==> src/rtl/light_mon_pkg.sv <==
// Shared light encodings, direction/state enums and fault codes for the
// intersection conflict monitor.
package light_mon_pkg;

  localparam int NUM_DIR = 4;

  localparam logic [2:0] GREEN     = 3'b001;
  localparam logic [2:0] YELLOW    = 3'b010;
  localparam logic [2:0] RED       = 3'b100;
  localparam logic [2:0] LIGHT_OFF = 3'b000;

  typedef enum logic [1:0] {
    DIR_N = 2'd0,
    DIR_S = 2'd1,
    DIR_E = 2'd2,
    DIR_W = 2'd3
  } dir_e;

  typedef enum logic [2:0] {
    ST_IDLE   = 3'd0,
    ST_GREEN  = 3'd1,
    ST_YELLOW = 3'd2,
    ST_ALLRED = 3'd3,
    ST_FAULT  = 3'd4
  } mon_state_e;

  localparam logic [2:0] FC_NONE       = 3'd0;
  localparam logic [2:0] FC_ENCODING   = 3'd1;
  localparam logic [2:0] FC_CONFLICT   = 3'd2;
  localparam logic [2:0] FC_SEQUENCE   = 3'd3;
  localparam logic [2:0] FC_GREEN_DUR  = 3'd4;
  localparam logic [2:0] FC_YELLOW_DUR = 3'd5;
  localparam logic [2:0] FC_ALLRED     = 3'd6;

  function automatic logic legal_light(input logic [2:0] l);
    return (l == GREEN) || (l == YELLOW) || (l == RED);
  endfunction

endpackage

==> src/rtl/light_flash_gen.sv <==
// Fault-mode flasher: RED for FLASH_CYC clocks, dark for FLASH_CYC clocks,
// starting on RED whenever restart is pulsed.
module light_flash_gen #(
  parameter int FLASH_CYC = 4
) (
  input  logic       clk,
  input  logic       srst,
  input  logic       en,
  input  logic       restart,
  output logic [2:0] lamp
);
  import light_mon_pkg::*;

  localparam int FW = (FLASH_CYC > 1) ? $clog2(FLASH_CYC) : 1;
  localparam logic [FW-1:0] LAST = FW'(FLASH_CYC - 1);

  logic [FW-1:0] cnt_reg;
  logic          dark_reg;

  always_ff @(posedge clk) begin
    if (srst || restart) begin
      cnt_reg  <= '0;
      dark_reg <= 1'b0;
    end else if (en) begin
      if (cnt_reg == LAST) begin
        cnt_reg  <= '0;
        dark_reg <= ~dark_reg;
      end else begin
        cnt_reg <= cnt_reg + 1'b1;
      end
    end
  end

  assign lamp = dark_reg ? LIGHT_OFF : RED;

endmodule

==> src/rtl/light_conflict_monitor.sv <==
// Safety monitor for a fixed-time traffic controller: checks every light sample,
// re-drives it one clock later, and latches a fault with flashing red on violation.
module light_conflict_monitor #(
  parameter int GREEN_CYC  = 8,
  parameter int YELLOW_CYC = 4,
  parameter int ALLRED_MAX = 3,
  parameter int FLASH_CYC  = 4,
  parameter int CNT_W      = 5
) (
  input  logic       clk,
  input  logic       rst_a,
  input  logic [2:0] n_lights,
  input  logic [2:0] s_lights,
  input  logic [2:0] e_lights,
  input  logic [2:0] w_lights,
  input  logic       fault_clr,
  output logic [2:0] n_safe,
  output logic [2:0] s_safe,
  output logic [2:0] e_safe,
  output logic [2:0] w_safe,
  output logic       fault,
  output logic [2:0] fault_code,
  output logic [1:0] active_dir
);
  import light_mon_pkg::*;

  localparam logic [CNT_W-1:0] CNT_ONE     = CNT_W'(1);
  localparam logic [CNT_W-1:0] CNT_MAX     = {CNT_W{1'b1}};
  localparam logic [CNT_W-1:0] GREEN_LEN   = CNT_W'(GREEN_CYC);
  localparam logic [CNT_W-1:0] GREEN_OVER  = CNT_W'(GREEN_CYC + 1);
  localparam logic [CNT_W-1:0] YELLOW_LEN  = CNT_W'(YELLOW_CYC);
  localparam logic [CNT_W-1:0] YELLOW_OVER = CNT_W'(YELLOW_CYC + 1);
  localparam logic [CNT_W-1:0] ALLRED_OVER = CNT_W'(ALLRED_MAX + 1);

  mon_state_e       state_reg, state_next;
  dir_e             dir_reg, dir_next, rise_dir, dir_plus;
  logic [CNT_W-1:0] cnt_reg, cnt_next, cnt_inc;
  logic [2:0]       code_reg, code_next;
  logic [2:0]       check_code, phase_code;

  logic [2:0] bus       [NUM_DIR];
  logic [2:0] prev_reg  [NUM_DIR];
  logic [2:0] pass_reg  [NUM_DIR];
  logic [2:0] pass_next [NUM_DIR];
  logic [2:0] safe_mux  [NUM_DIR];

  logic [NUM_DIR-1:0] is_green, non_red, illegal, rise;
  logic               any_nonred, multi_nonred, nxt_green;
  logic [2:0]         cur, flash_lamp;
  logic               flash_en, fault_entry;

  assign bus[0] = n_lights;
  assign bus[1] = s_lights;
  assign bus[2] = e_lights;
  assign bus[3] = w_lights;

  genvar gi;
  generate
    for (gi = 0; gi < NUM_DIR; gi++) begin : g_bus
      assign is_green[gi] = (bus[gi] == GREEN);
      assign non_red[gi]  = (bus[gi] != RED);
      assign illegal[gi]  = !legal_light(bus[gi]);
      // A green counts as new only when the previous sample on that bus was not green.
      assign rise[gi]     = is_green[gi] && (prev_reg[gi] != GREEN);
    end
  endgenerate

  assign any_nonred   = |non_red;
  assign multi_nonred = (non_red & (non_red - 4'd1)) != 4'd0;
  assign dir_plus     = dir_e'(dir_reg + 2'd1);
  assign cur          = bus[dir_reg];
  assign nxt_green    = is_green[dir_plus];
  assign cnt_inc      = (cnt_reg == CNT_MAX) ? cnt_reg : cnt_reg + 1'b1;

  always_comb begin
    rise_dir = DIR_N;
    for (int i = NUM_DIR - 1; i >= 0; i--) begin
      if (rise[i]) rise_dir = dir_e'(i);
    end
  end

  // State register
  always_ff @(posedge clk) begin
    if (rst_a) begin
      state_reg <= ST_IDLE;
      dir_reg   <= DIR_N;
      cnt_reg   <= '0;
      code_reg  <= FC_NONE;
      for (int i = 0; i < NUM_DIR; i++) begin
        prev_reg[i] <= RED;
        pass_reg[i] <= RED;
      end
    end else begin
      state_reg <= state_next;
      dir_reg   <= dir_next;
      cnt_reg   <= cnt_next;
      code_reg  <= code_next;
      for (int i = 0; i < NUM_DIR; i++) begin
        prev_reg[i] <= bus[i];
        pass_reg[i] <= pass_next[i];
      end
    end
  end

  // Next-state logic
  always_comb begin
    state_next = state_reg;
    dir_next   = dir_reg;
    cnt_next   = cnt_reg;
    code_next  = code_reg;
    check_code = FC_NONE;
    phase_code = FC_NONE;

    if (|illegal)          check_code = FC_ENCODING;
    else if (multi_nonred) check_code = FC_CONFLICT;

    case (state_reg)
      ST_IDLE: begin
        if (|rise) begin
          state_next = ST_GREEN;
          dir_next   = rise_dir;
          cnt_next   = CNT_ONE;
        end
      end
      ST_GREEN: begin
        if (cur == GREEN) begin
          cnt_next = cnt_inc;
          if (cnt_inc == GREEN_OVER) phase_code = FC_GREEN_DUR;
        end else if (cur == YELLOW) begin
          if (cnt_reg != GREEN_LEN) begin
            phase_code = FC_GREEN_DUR;
          end else begin
            state_next = ST_YELLOW;
            cnt_next   = CNT_ONE;
          end
        end else begin
          phase_code = FC_SEQUENCE;
        end
      end
      ST_YELLOW: begin
        if (cur == YELLOW) begin
          cnt_next = cnt_inc;
          if (cnt_inc == YELLOW_OVER) phase_code = FC_YELLOW_DUR;
        end else if (cur == GREEN) begin
          phase_code = FC_SEQUENCE;
        end else if (any_nonred && !nxt_green) begin
          phase_code = FC_SEQUENCE;
        end else if (cnt_reg != YELLOW_LEN) begin
          phase_code = FC_YELLOW_DUR;
        end else if (nxt_green) begin
          state_next = ST_GREEN;
          dir_next   = dir_plus;
          cnt_next   = CNT_ONE;
        end else begin
          state_next = ST_ALLRED;
          cnt_next   = CNT_ONE;
        end
      end
      ST_ALLRED: begin
        if (nxt_green) begin
          state_next = ST_GREEN;
          dir_next   = dir_plus;
          cnt_next   = CNT_ONE;
        end else if (any_nonred) begin
          phase_code = FC_SEQUENCE;
        end else begin
          cnt_next = cnt_inc;
          if (cnt_inc == ALLRED_OVER) phase_code = FC_ALLRED;
        end
      end
      ST_FAULT: begin
        if (fault_clr) begin
          state_next = ST_IDLE;
          code_next  = FC_NONE;
          cnt_next   = '0;
        end
      end
      default: state_next = ST_IDLE;
    endcase

    // Sample-level checks outrank the phase checks.
    if (state_reg != ST_FAULT) begin
      if (check_code != FC_NONE || phase_code != FC_NONE) begin
        state_next = ST_FAULT;
        code_next  = (check_code != FC_NONE) ? check_code : phase_code;
        dir_next   = dir_reg;
        cnt_next   = '0;
      end
    end
  end

  // Output logic
  always_comb begin
    fault_entry = (state_reg != ST_FAULT) && (state_next == ST_FAULT);
    flash_en    = (state_reg == ST_FAULT);
    for (int i = 0; i < NUM_DIR; i++) begin
      pass_next[i] = ((state_reg == ST_FAULT) || (state_next == ST_FAULT)) ? RED : bus[i];
      safe_mux[i]  = (state_reg == ST_FAULT) ? flash_lamp : pass_reg[i];
    end
  end

  light_flash_gen #(
    .FLASH_CYC (FLASH_CYC)
  ) u_flash (
    .clk     (clk),
    .srst    (rst_a),
    .en      (flash_en),
    .restart (fault_entry),
    .lamp    (flash_lamp)
  );

  assign n_safe     = safe_mux[0];
  assign s_safe     = safe_mux[1];
  assign e_safe     = safe_mux[2];
  assign w_safe     = safe_mux[3];
  assign fault      = (state_reg == ST_FAULT);
  assign fault_code = code_reg;
  assign active_dir = dir_reg;

endmodule

==> config.mk <==
export PLATFORM = asap7
export DESIGN_NAME = light_conflict_monitor
export DESIGN_NICKNAME = d
export VERILOG_FILES = /design/src/rtl/light_mon_pkg.sv /design/src/rtl/light_flash_gen.sv /design/src/rtl/light_conflict_monitor.sv
export SDC_FILE = /design/constraint.sdc
export NUM_CORES = 1
export LEC_CHECK = 0
export ABC_CLOCK_PERIOD_IN_PS = 680
export BUFFER_PORTS_ARGS = -buffer_cell BUFx4_ASAP7_75t_R
export CORE_MARGIN = 3
export CORE_UTILIZATION = 50
export CORNER = WC
export CTS_CLUSTER_DIAMETER = 25
export CTS_CLUSTER_SIZE = 25
export DETAILED_ROUTE_END_ITERATION = 7
export GPL_TIMING_DRIVEN = 0
export PLACE_DENSITY = 0.79
export SYNTH_ARGS = -nofsm -noshare
export SYNTH_HDL_FRONTEND = slang
export SYNTH_SLANG_ARGS = --single-unit
==> constraint.sdc <==
# times in ps, capacitances in fF
create_clock -name clk -period 680 [get_ports clk]
set_clock_uncertainty 5 [all_clocks]
set_input_delay 34 -clock clk [delete_from_list [all_inputs] [get_ports clk]]
set_output_delay 34 -clock clk [all_outputs]
set_load 1 [all_outputs]
==> results of run 1 <==
## logic make-up (layout without fill, tap and decap cells)
group | count (synthesis) | after routing | share of synthesized area
flops | 40 | 40 | 0.286
buf+inv | 57 | 107 | 0.0976
compound gates | 91 | 91 | 0.276
xor+xnor | 4 | 4 | 0.0157
simple gates | 139 | 139 | 0.325
## cell usage after synthesis (all sizes together)
library cell  number  share of area
OR4                4          0.010
AO22               6          0.020
OA33               2         0.0072
AOI21             10          0.029
OAI21              9          0.026
OA222              1         0.0043
OR3               13          0.028
AND2              29          0.062
OR5                6          0.017
AOI211             6          0.026
OR2                9          0.019
AND5               1         0.0072
OA21              16          0.040
XOR2               2         0.0079
AND3              21          0.045
OAI22              4          0.014
NOR2              24          0.051
AO211              2          0.011
OA22               3          0.011
AO32               3         0.0086
AO221              2         0.0072
AOI221             1         0.0050
BUF               27          0.064
INV               30          0.034
DFFHQN            40           0.29
AND4              11          0.028
OA211             15          0.043
AO21              11          0.024
XNOR2              2         0.0079
NOR3               5          0.023
NAND2             16          0.034
## layout make-up
cell class	instances	area, um2
fillers	421	30.1
multi-input cells	234	25.1
flip-flops and latches	40	11.7
repair buffers	42	3.73
plain buffers	27	2.61
well taps	64	1.87
inverters	30	1.37
clock buffers	6	0.802
clock inverters	2	0.190
## stage by stage
step	util	area (um2)	total power (W)
after floorplan	-	40.8	0.0000761
after global placement	0.581	45.0	0.0000799
after detailed placement	0.581	45.0	0.0000800
after CTS	0.611	47.3	0.000119
after global routing	0.612	47.4	0.000122
final	0.612	47.4	0.000119
## report_power, final
part	switching, W	internal [W]	leakage (nW)	total (W)
clock network	0.0000209	0.0000190	17.8	0.0000398
registers	0.000000576	0.0000556	111	0.0000563
logic	0.0000117	0.0000110	505	0.0000232
## worst max-delay path by stage
stage | slack [ps] | to | startpoint | cells past startpoint
after CTS | 50 | cnt_reg[3] | active_dir[1] | 12
after global routing | 29 | cnt_reg[3] | active_dir[1] | 12
after global placement | 64 | cnt_reg[3] | active_dir[1] | 12
after floorplan | 96 | cnt_reg[3] | active_dir[1] | 12
after detailed placement | 64 | cnt_reg[3] | active_dir[1] | 12
final | 39 | cnt_reg[3] | active_dir[1] | 12
## layer usage
layer	wire (um)	GRT usage
M2	349	0.114
M3	390	0.0825
M4	103	0.0141
M5	43	0.0194
M6	0	0
M7	0	0
## what timing repair did
action	4_1_cts	5_1_grt
hold buffers	18	1
endpoints found under the hold margin	23	1
setup buffers	0	0
## worst max-delay path: stages (launching register included)
cell and delay (ps):
DFFHQNx1 123, BUFx6f 49, NAND2x1 15, OA211x2 63
OA211x2 57, AO22x2 45, BUFx6f 32, OA21x2 44
NOR3x1 33, AO21x1 43, BUFx3 42, OA211x2 43
BUFx3 24
==> metrics.md, run 1 <==
| Metric | Value |
|---|---|
| Status | complete, no violations |
| Vias in the first global route | 2782 |
| Port Buf Inserts | 23 |
| Slew Limit Fails | 0 |
| RSZ-0062 raised after global routing | false |
| Die area | 226 um2 |
| Yosys cell types | 37 |
| Hold Path End | prev_reg[2][1] |
| First-pass GRT wire length | 1410 um |
| Area grow syn2layout | 16.2% |
| Setup Slack @ Placement | 63.8 ps |
| Share of layout cells above drive strength 1 | 0.436 |
| Num CTS Buffers | 5 |
| Setup WS post-layout | 38.9 ps |
| Hold path depth | 3 |
| Fmax | 1560 MHz |
| CP Max Fanout | 10 |
| # resized after CTS | 0 |
| Synth Register Bits | 40 |
| Root buf cell | BUFx2 |
| Reg2reg setup slack | 39 ps |
| Hold path start | e_lights[1] |
| Leak | 634 nW |
| Fin cells | 445 |
| Die Y | 15.0 um |
| Initial Util | 0.527 |
| PwrDens | 2520 nW/um2 |
| Total core area | 77.4 um2 |
| Die span in x | 15.0 um |
| GR Util All Layers | 0.0472 |
| Reg2reg end | cnt_reg[3] |
| Iteration-0 DRC Markers | 62 |
| Final #Nets | 395 |
| Max Cap Viol | 0 |
| Clock Sinks | 40 |
| Avg WL per Cell | 1.99 um |
| Reg2reg start | active_dir[1] |
| Critical path start-end classification | reg2reg |
| Worst path required time | 743 ps |
| Placed cell count | 418 |
| CP Launch Type | flop |
| Register area share after synthesis | 0.286 |
| CP arrival | 704 ps |
| Longest Clk Path Bufs | 2 |
| Antenna viol nets, final | 0 |
| Slew @ Worst Pin | 121 ps |
| Worst-path clk slew | 71 ps |
| Worst hold slack | 6.50 ps |
| Placer Congestion | 0.566 |
| Reg2reg path depth | 12 |
| First drt pass iteration count | 4 |
| Slew headroom | 0.623 |
| Post-Route Setup TNS | 0 ps |
| Worst skew pair latency | 88 ps |
| DRT Wirelength | 886 um |
| HP Class | in2reg |
| Final setup violation count | 0 |
| CP endpoint kind | flop |
| Htree depth | 2 |
| Most common cell after layout, fill and taps aside | DFFHQNx1 |
| Syn_nets | 346 |
| Max IR drop VDD | 1.03 mV |
| CTS tree | built |
| Num ports | 33 |
| Warnings from Yosys | 1 |
| DP HPWL | 691 um |
| Fin crit share | 0.943 |
| Ant diodes | 0 |
| Vias per cell | 7.22 |
| Avg Cell Area, Syn | 0.123 um2 |
| Min cycle time layout | 641 ps |
| Post-route DRC | 0 |
| Syn Std Cell Area | 40.8 um2 |
| Hold Fails Final Rpt | 0 |
| GRT overflow | 0 |
| # rows | 32 |
| DR vias | 3213 |
| Most frequent cells in the layout | 40 x DFFHQNx1, 39 x BUFx2, 29 x AND2x2 |
| Largest net degree at the start of global routing | 15 |
| Mapped Cells | 331 |
Power figures use the tool's default switching activity.
==> run 2, diff against run 1 <==
Settings changed: SYNTH_HIERARCHICAL set to 1, SYNTH_MINIMUM_KEEP_SIZE set to 0.
==> run 2 against run 1 <==
Compared with the run above:
- clock power fell by 1%
- cell area is 1.4% higher
- combinational power rose by 2%
- critical path depth unchanged
- core utilization rose by 0.88 points
- via count is 4.4% lower
- sequential share of layout area shrank 0.35 points
- largest cell class unchanged
- total power is 0.33% lower
- clock-buffer cell count stayed put
==> metrics.md, run 2 <==
| Metric | Value |
|---|---|
| Status | complete, no violations (unchanged) |
| Vias in the first global route | 2881 (was 2782) |
| Synth Register Bits | 40 (unchanged) |
| PwrDens | 2470 nW/um2 (was 2520 nW/um2) |
| Top cell by count, worst path | OA211x2 (unchanged) |
| Total core area | 77.4 um2 (unchanged) |
| Vias per cell | 6.74 (was 7.22) |
| DR WL M4 | 109 um (was 103 um) |
| Uppermost layer routed | M5 (unchanged) |
| FILL cells | 400 (was 421) |
| Slowest stage delay, CP | 93 ps (was 123 ps) |
| Cells along the critical path | BUFx6f > BUFx12f > NAND2x1 > OA211x2 > OA211x2 > AO32x1 > AOI21x1 > AND5x2 > NOR2x2 > OR2x2 > OR5x1 > OAI21x1 (was BUFx6f > NAND2x1 > OA211x2 > OA211x2 > AO22x2 > BUFx6f > OA21x2 > NOR3x1 > AO21x1 > BUFx3 > OA211x2 > BUFx3) |
| First-pass GRT wire length | 1340 um (was 1410 um) |
| Crit path buffers/inverters | 2 (was 4) |
| CP Max Fanout | 10 (unchanged) |
| M2 Wirelength | 306 um (was 349 um) |
| Hold path start | n_lights[1] (was e_lights[1]) |
| Root buf cell | BUFx2 (unchanged) |
| Post-synth top flop | DFFHQNx1 (unchanged) |
| Max IR drop VDD | 0.891 mV (was 1.03 mV) |
| Clock Sinks | 40 (unchanged) |
| Avg WL per Cell | 1.86 um (was 1.99 um) |
| Htree depth | 2 (unchanged) |
| Fin crit share | 0.973 (was 0.943) |
| Avg Cell Area, Syn | 0.122 um2 (was 0.123 um2) |
| Port Buf Inserts | 25 (was 23) |
| GR Util All Layers | 0.0441 (was 0.0472) |
| CP Launch Type | flop (unchanged) |
| DP HPWL | 667 um (was 691 um) |
| Worst skew pair latency | 84 ps (was 88 ps) |
| CTS tree | built (unchanged) |
| GRT overflow | 0 (unchanged) |
| Post-route DRC | 0 (unchanged) |
| Final setup violation count | 0 (unchanged) |
| Antenna viol nets, final | 0 (unchanged) |
| Top cells by count, synth | 40 x DFFHQNx1, 33 x INVx1, 28 x NAND2x1 (was 40 x DFFHQNx1, 29 x AND2x2, 27 x INVx1) |
| Mapped Cells | 336 (was 331) |
| First drt pass iteration count | 3 (was 4) |
| Warnings from Yosys | 33 (was 1) |
| Most common cell after layout, fill and taps aside | BUFx2 (was DFFHQNx1) |
| Die Y | 15.0 um (about the same) |
| Placer Congestion | 0.574 (was 0.566) |
| Fin cells | 456 (was 445) |
| Leak | 653 nW (was 634 nW) |
| CP endpoint kind | flop (unchanged) |
| Share of layout cells above drive strength 1 | 0.429 (was 0.436) |
| Hold Path End | pass_reg[0][1] (was prev_reg[2][1]) |
| Placed cell areas | 45.3 um2 (was 45.0 um2) |
| Area grow syn2layout | 17.7% (was 16.2%) |
| Reg2reg start | active_dir[0] (was active_dir[1]) |
| Initial Util | 0.527 (about the same) |
| Register area share after synthesis | 0.286 (about the same) |
| Most frequent cells in the layout | 41 x BUFx2, 40 x DFFHQNx1, 33 x INVx1 (was 40 x DFFHQNx1, 39 x BUFx2, 29 x AND2x2) |
| Num CTS Buffers | 5 (unchanged) |
| Slew headroom | 0.697 (was 0.623) |
| Synth top area cells | DFFHQNx1 29%, NAND2x1 6.0%, OAI21x1 5.1%, AND2x2 4.7%, OA211x2 4.0% (was DFFHQNx1 29%, AND2x2 6.2%, NOR2x1 5.1%, AND3x1 4.5%, OA211x2 4.3%) |
| Largest net degree at the start of global routing | 15 (unchanged) |
| Ant diodes | 0 (unchanged) |
| CP arrival | 718 ps (was 704 ps) |
| Worst hold slack | 4.99 ps (was 6.50 ps) |
| Reg2reg setup slack | 18 ps (was 39 ps) |
| M3 wire len | 421 um (was 390 um) |
| Tot Pwr | 0.000119 W (about the same) |
| HP Class | in2reg (unchanged) |
| Min cycle time layout | 662 ps (was 641 ps) |
| Cell taking the most area after synthesis | DFFHQNx1 (unchanged) |
| Hold Fails Final Rpt | 0 (unchanged) |
| Critical Path Stages | 12 (unchanged) |
| # rows | 32 (unchanged) |
| Fmax | 1510 MHz (was 1560 MHz) |
| Worst-path clk slew | 67 ps (was 71 ps) |
| Post-route cell area | 48.1 um2 (was 47.4 um2) |
| Die area | 226 um2 (about the same) |
| Reg2reg end | u_flash/dark_reg (was cnt_reg[3]) |
| Num ports | 33 (unchanged) |
| Yosys cell types | 42 (was 37) |
| Die span in x | 15.0 um (about the same) |
| Placed cell count | 426 (was 418) |
| Critical path start-end classification | reg2reg (unchanged) |
| Largest delay share family, worst path | simple AND/OR/NAND/NOR gates (was compound AO/OA/AOI/OAI gates) |
| Longest Clk Path Bufs | 2 (unchanged) |
| Count leader, synth | DFFHQNx1 (unchanged) |
| Yosys top cell area share | 0.286 (about the same) |
| Slew @ Worst Pin | 97.0 ps (was 121 ps) |
| Iteration-0 DRC Markers | 102 (was 62) |
| Worst path required time | 736 ps (was 743 ps) |
| Reg2reg path depth | 12 (unchanged) |
| DRT Wirelength | 849 um (was 886 um) |
| Syn Std Cell Area | 40.8 um2 (about the same) |
| Hold path depth | 3 (unchanged) |
| Critical path's slowest cell | DFFHQNx1 (unchanged) |
| Final #Nets | 406 (was 395) |
| Asr flop ratio synth | 0 (unchanged) |
| Slew Limit Fails | 0 (unchanged) |
| Post-Route Setup TNS | 0 ps (unchanged) |
| DR vias | 3072 (was 3213) |
| Max Cap Viol | 0 (unchanged) |
-- run 2: changes by cell type after synthesis, sizes merged, moves of 5 or more --
| cell | previous run | this run |
|---|---|---|
| OR2 | 9 | 16 |
| AND3 | 21 | 16 |
| AO22 | 6 | 0 |
| INV | 30 | 37 |
| AOI211 | 6 | 1 |
| OAI21 | 9 | 18 |
| AO32 | 3 | 8 |
| NOR2 | 24 | 18 |
| OR5 | 6 | 1 |
| NAND2 | 16 | 28 |
-- run 2: power by group --
group	switching [W]	leakage [nW]	internal, W
Combinational	0.0000118	524	0.0000113
Clock	0.0000203	17.8	0.0000190
Sequential	0.000000487	111	0.0000554
-- run 2: timing repair --
action / in CTS / in global routing
hold buffers: 14 / 1
hold endpoints to repair: 27 / 2
setup buffers: 5 / 2
endpoints found under the setup margin: 2 / 1
resized for setup: 2 / 2
pin swaps: 1 / 2
gates cloned: 0 / 0
-- run 2: cells by family (layout without fill, tap and decap cells) --
group	count (synthesis)	in the layout	synth area share
simple gates	143	143	0.342
buf+inv	61	116	0.0996
other cells	1	2	0.00107
xor+xnor	1	1	0.00393
compound gates	90	90	0.268
flops	40	40	0.286
-- run 2: area by class of cell --
class,instances,area [um2],share of cell area
plain buffers,24,2.41,0.0501
clock buffers,6,0.802,0.0167
clock inverters,2,0.190,0.00394
inverters,37,1.68,0.0349
multi-input cells,234,25.2,0.524
flip-flops and latches,40,11.7,0.243
well taps,64,1.87,0.0388
tie cells,2,0.0875,0.00182
repair buffers,47,4.17,0.0868
-- run 2: routing by layer --
layer | up-vias | GRT usage
M4 | 25 | 0.0247
M7 | - | 0
M1 | 1271 | -
M6 | 0 | 0
M2 | 1596 | 0.0905
M3 | 180 | 0.0907
M5 | 0 | 0.00683
-- run 2: worst max-delay path by stage --
stage	slack, ps	endpoint	start
after floorplan	7	u_flash/dark_reg	active_dir[1]
after global placement	-41	u_flash/dark_reg	active_dir[1]
after detailed placement	-45	u_flash/dark_reg	active_dir[1]
after CTS	2	u_flash/dark_reg	active_dir[0]
after global routing	-2	u_flash/dark_reg	active_dir[0]
final	18	u_flash/dark_reg	active_dir[0]
-- run 2: tightest hold or removal path: cells and delay by family --
kind | cells | cell delay, ps
simple gates | 1 | 30
buf+inv | 2 | 61
-- run 2: metrics by stage --
stage	utilization	worst slack (ps)
after floorplan	-	7.02
after global placement	0.585	-41.5
after detailed placement	0.585	-44.6
after CTS	0.617	1.52
after global routing	0.620	-1.74
final	0.620	18.2
==> run 3, diff against run 2 <==
Settings changed: CORE_UTILIZATION 50 to 60, PLACE_DENSITY 0.79 to 0.91, REMOVE_ABC_BUFFERS set to 1.
==> run 3 against run 2 <==
Compared with the run above:
- sequential share of layout area increased by 0.47 points
- register-to-register slack got worse by 2 ps
- cell area decreased by 1.7%
- fmax decreased by 0.26%
- flip-flop and latch count unchanged
- via count increased by 6.5%
- core utilization increased by 11 points
- clock power increased by 1%
- total power increased by 0.79%
- clock-buffer cell count unchanged
- sequential power increased by 0.7%
- setup slack got worse by 1.7 ps
==> metrics.md, run 3 (synthesis gave the netlist of run 2 again) <==
| Metric | Value |
|---|---|
| Total core area | 64.3 um2 (was 77.4 um2) |
| Setup Slack @ Placement | -81.9 ps (was -44.6 ps) |
| FILL cells | 296 (was 400) |
| Vias per cell | 7.42 (was 6.74) |
| Antenna viol nets, final | 0 (unchanged) |
| Most frequent cells in the layout | 38 x DFFHQNx1, 32 x INVx1, 32 x BUFx4 (was 41 x BUFx2, 40 x DFFHQNx1, 33 x INVx1) |
| Die Y | 14.3 um (was 15.0 um) |
| Longest Clk Path Bufs | 2 (unchanged) |
| Switching Fraction | 0.279 (was 0.274) |
| HP Class | in2reg (unchanged) |
| CP Launch Type | flop (unchanged) |
| DR vias | 3272 (was 3072) |
| Final Util | 0.735 (was 0.620) |
| Initial Util | 0.635 (was 0.527) |
| RSZ-0062 raised after global routing | false |
| FF/Latch Area | 11.7 um2 (about the same) |
| CP Max Fanout | 5 (was 10) |
| Num ports | 33 (unchanged) |
| Worst path required time | 739 ps (was 736 ps) |
| Ant diodes | 0 (unchanged) |
| Max IR drop VDD | 1.47 mV (was 0.891 mV) |
| Worst skew pair latency | 86 ps (was 84 ps) |
| Worst-path clk slew | 69 ps (was 67 ps) |
| Htree depth | 2 (unchanged) |
| Slew @ Worst Pin | 164 ps (was 97.0 ps) |
| Multi-input gate area | 25.3 um2 (was 25.2 um2) |
| Avg WL per Cell | 2.12 um (was 1.86 um) |
| Slew headroom | 0.487 (was 0.697) |
| Hold Fails Final Rpt | 0 (unchanged) |
| Area grow syn2layout | 15.7% (was 17.7%) |
| Clock Sinks | 40 (unchanged) |
| Iteration-0 DRC Markers | 79 (was 102) |
| Setup WS post-layout | 16.5 ps (was 18.2 ps) |
| GR Util All Layers | 0.0533 (was 0.0441) |
| Leak | 632 nW (was 653 nW) |
| Die area | 203 um2 (was 226 um2) |
| Final setup violation count | 0 (unchanged) |
| # rows | 29 (was 32) |
| PwrDens | 2540 nW/um2 (was 2470 nW/um2) |
| CTS tree | built (unchanged) |
| DP HPWL | 656 um (was 667 um) |
| Most common cell after layout, fill and taps aside | DFFHQNx1 (was BUFx2) |
| Max Cap Viol | 0 (unchanged) |
| Vias in the first global route | 3023 (was 2881) |
| Share of layout cells above drive strength 1 | 0.420 (was 0.429) |
| DRT Wirelength | 934 um (was 849 um) |
| First drt pass iteration count | 4 (was 3) |
| Root buf cell | BUFx2 (unchanged) |
| CP arrival | 722 ps (was 718 ps) |
| Fin crit share | 0.976 (was 0.973) |
| Slew Limit Fails | 0 (unchanged) |
| Port Buf Inserts | 32 (was 25) |
| Clk pwr share | 0.332 (was 0.330) |
| Fmax | 1510 MHz (about the same) |
| Post-route DRC | 0 (unchanged) |
| Min cycle time layout | 663 ps (was 662 ps) |
| Placer Congestion | 0.602 (was 0.574) |
| Worst hold slack | 7.08 ps (was 4.99 ps) |
| Sequential share of power | 0.471 (about the same) |
| Pint | 0.0000858 W (was 0.0000857 W) |
| First-pass GRT wire length | 1450 um (was 1340 um) |
| NetSw | 0.0000334 W (was 0.0000326 W) |
| Critical path start-end classification | reg2reg (unchanged) |
| CP endpoint kind | flop (unchanged) |
| Num CTS Buffers | 5 (unchanged) |
| GRT overflow | 0 (unchanged) |
| Post-Route Setup TNS | 0 ps (unchanged) |
| Status | complete, no violations (unchanged) |
| Final #Nets | 397 (was 406) |
| Combinational share of power | 0.198 (was 0.199) |
| Die span in x | 14.3 um (was 15.0 um) |
| Largest net degree at the start of global routing | 25 (was 15) |
-- run 3: layer usage --
layer | vias up | track usage | wire [um]
M7 | - | 0 | 0
M6 | 0 | 0 | 0
M5 | 0 | 0.00923 | 18
M4 | 37 | 0.0276 | 132
M3 | 277 | 0.118 | 504
M2 | 1705 | 0.101 | 279
M1 | 1253 | - | -
-- run 3: per-stage QoR --
stage | total power [W] | instances | area, um2
6_report | 0.000120 | 441 | 47.3
5_1_grt | 0.000122 | 441 | 47.3
4_1_cts | 0.000119 | 437 | 46.7
3_5_place_dp | 0.0000799 | 403 | 43.4
3_3_place_gp | 0.0000795 | 403 | 43.4
2_1_floorplan | 0.0000721 | 313 | 38.5
-- run 3: worst max-delay path: stages, from the launching register on --
cell and delay, ps:
DFFHQNx2 99, BUFx6f 33, BUFx2 29, NAND2x1 13
OA211x2 63, AOI211x1 53, BUFx2 51, OAI21x1 17
AOI21x1 29, AND5x2 76, NOR2x2 29, OR2x2 48
OR5x1 80, OAI21x1 16
-- run 3: final cells by class --
| type | instances | share of cell area |
|---|---|---|
| Tie cell | 2 | 0.00185 |
| Clock buffer | 6 | 0.0170 |
| Timing Repair Buffer | 62 | 0.123 |
| Multi-Input combinational cell | 234 | 0.535 |
| Clock inverter | 2 | 0.00401 |
| Tap cell | 58 | 0.0358 |
| Sequential cell | 40 | 0.247 |
| Inverter | 37 | 0.0358 |
-- run 3: repair_timing --
item | in CTS | in global routing
hold buffers | 14 | 0
endpoints found under the hold margin | 29 | 0
setup buffers | 12 | 3
pin swaps | 5 | 3
cloned | 0 | 0
endpoints found under the setup margin | 11 | 1
gates resized for setup | 5 | 0
-- run 3: path summary, 6_finish.rpt --
kind / from / to / slack (ps) / cells after the start
min reg2reg: fault_code[1] / fault_code[1] / 96 / 2
max reg2reg: active_dir[0] / u_flash/dark_reg / 17 / 13
max: active_dir[0] / u_flash/dark_reg / 17 / 13
min: s_lights[1] / pass_reg[1][1] / 7 / 3
-- run 3: power by group through the flow --
| stage | Clock, W | Sequential [W] | Combinational [W] |
|---|---|---|---|
| 4_1_cts | 0.0000393 | 0.0000564 | 0.0000230 |
| 3_3_place_gp | 0 | 0.0000586 | 0.0000209 |
| 6_report | 0.0000397 | 0.0000564 | 0.0000237 |
| 5_1_grt | 0.0000408 | 0.0000565 | 0.0000247 |
| 2_1_floorplan | 0 | 0.0000585 | 0.0000137 |
| 3_5_place_dp | 0 | 0.0000586 | 0.0000213 |
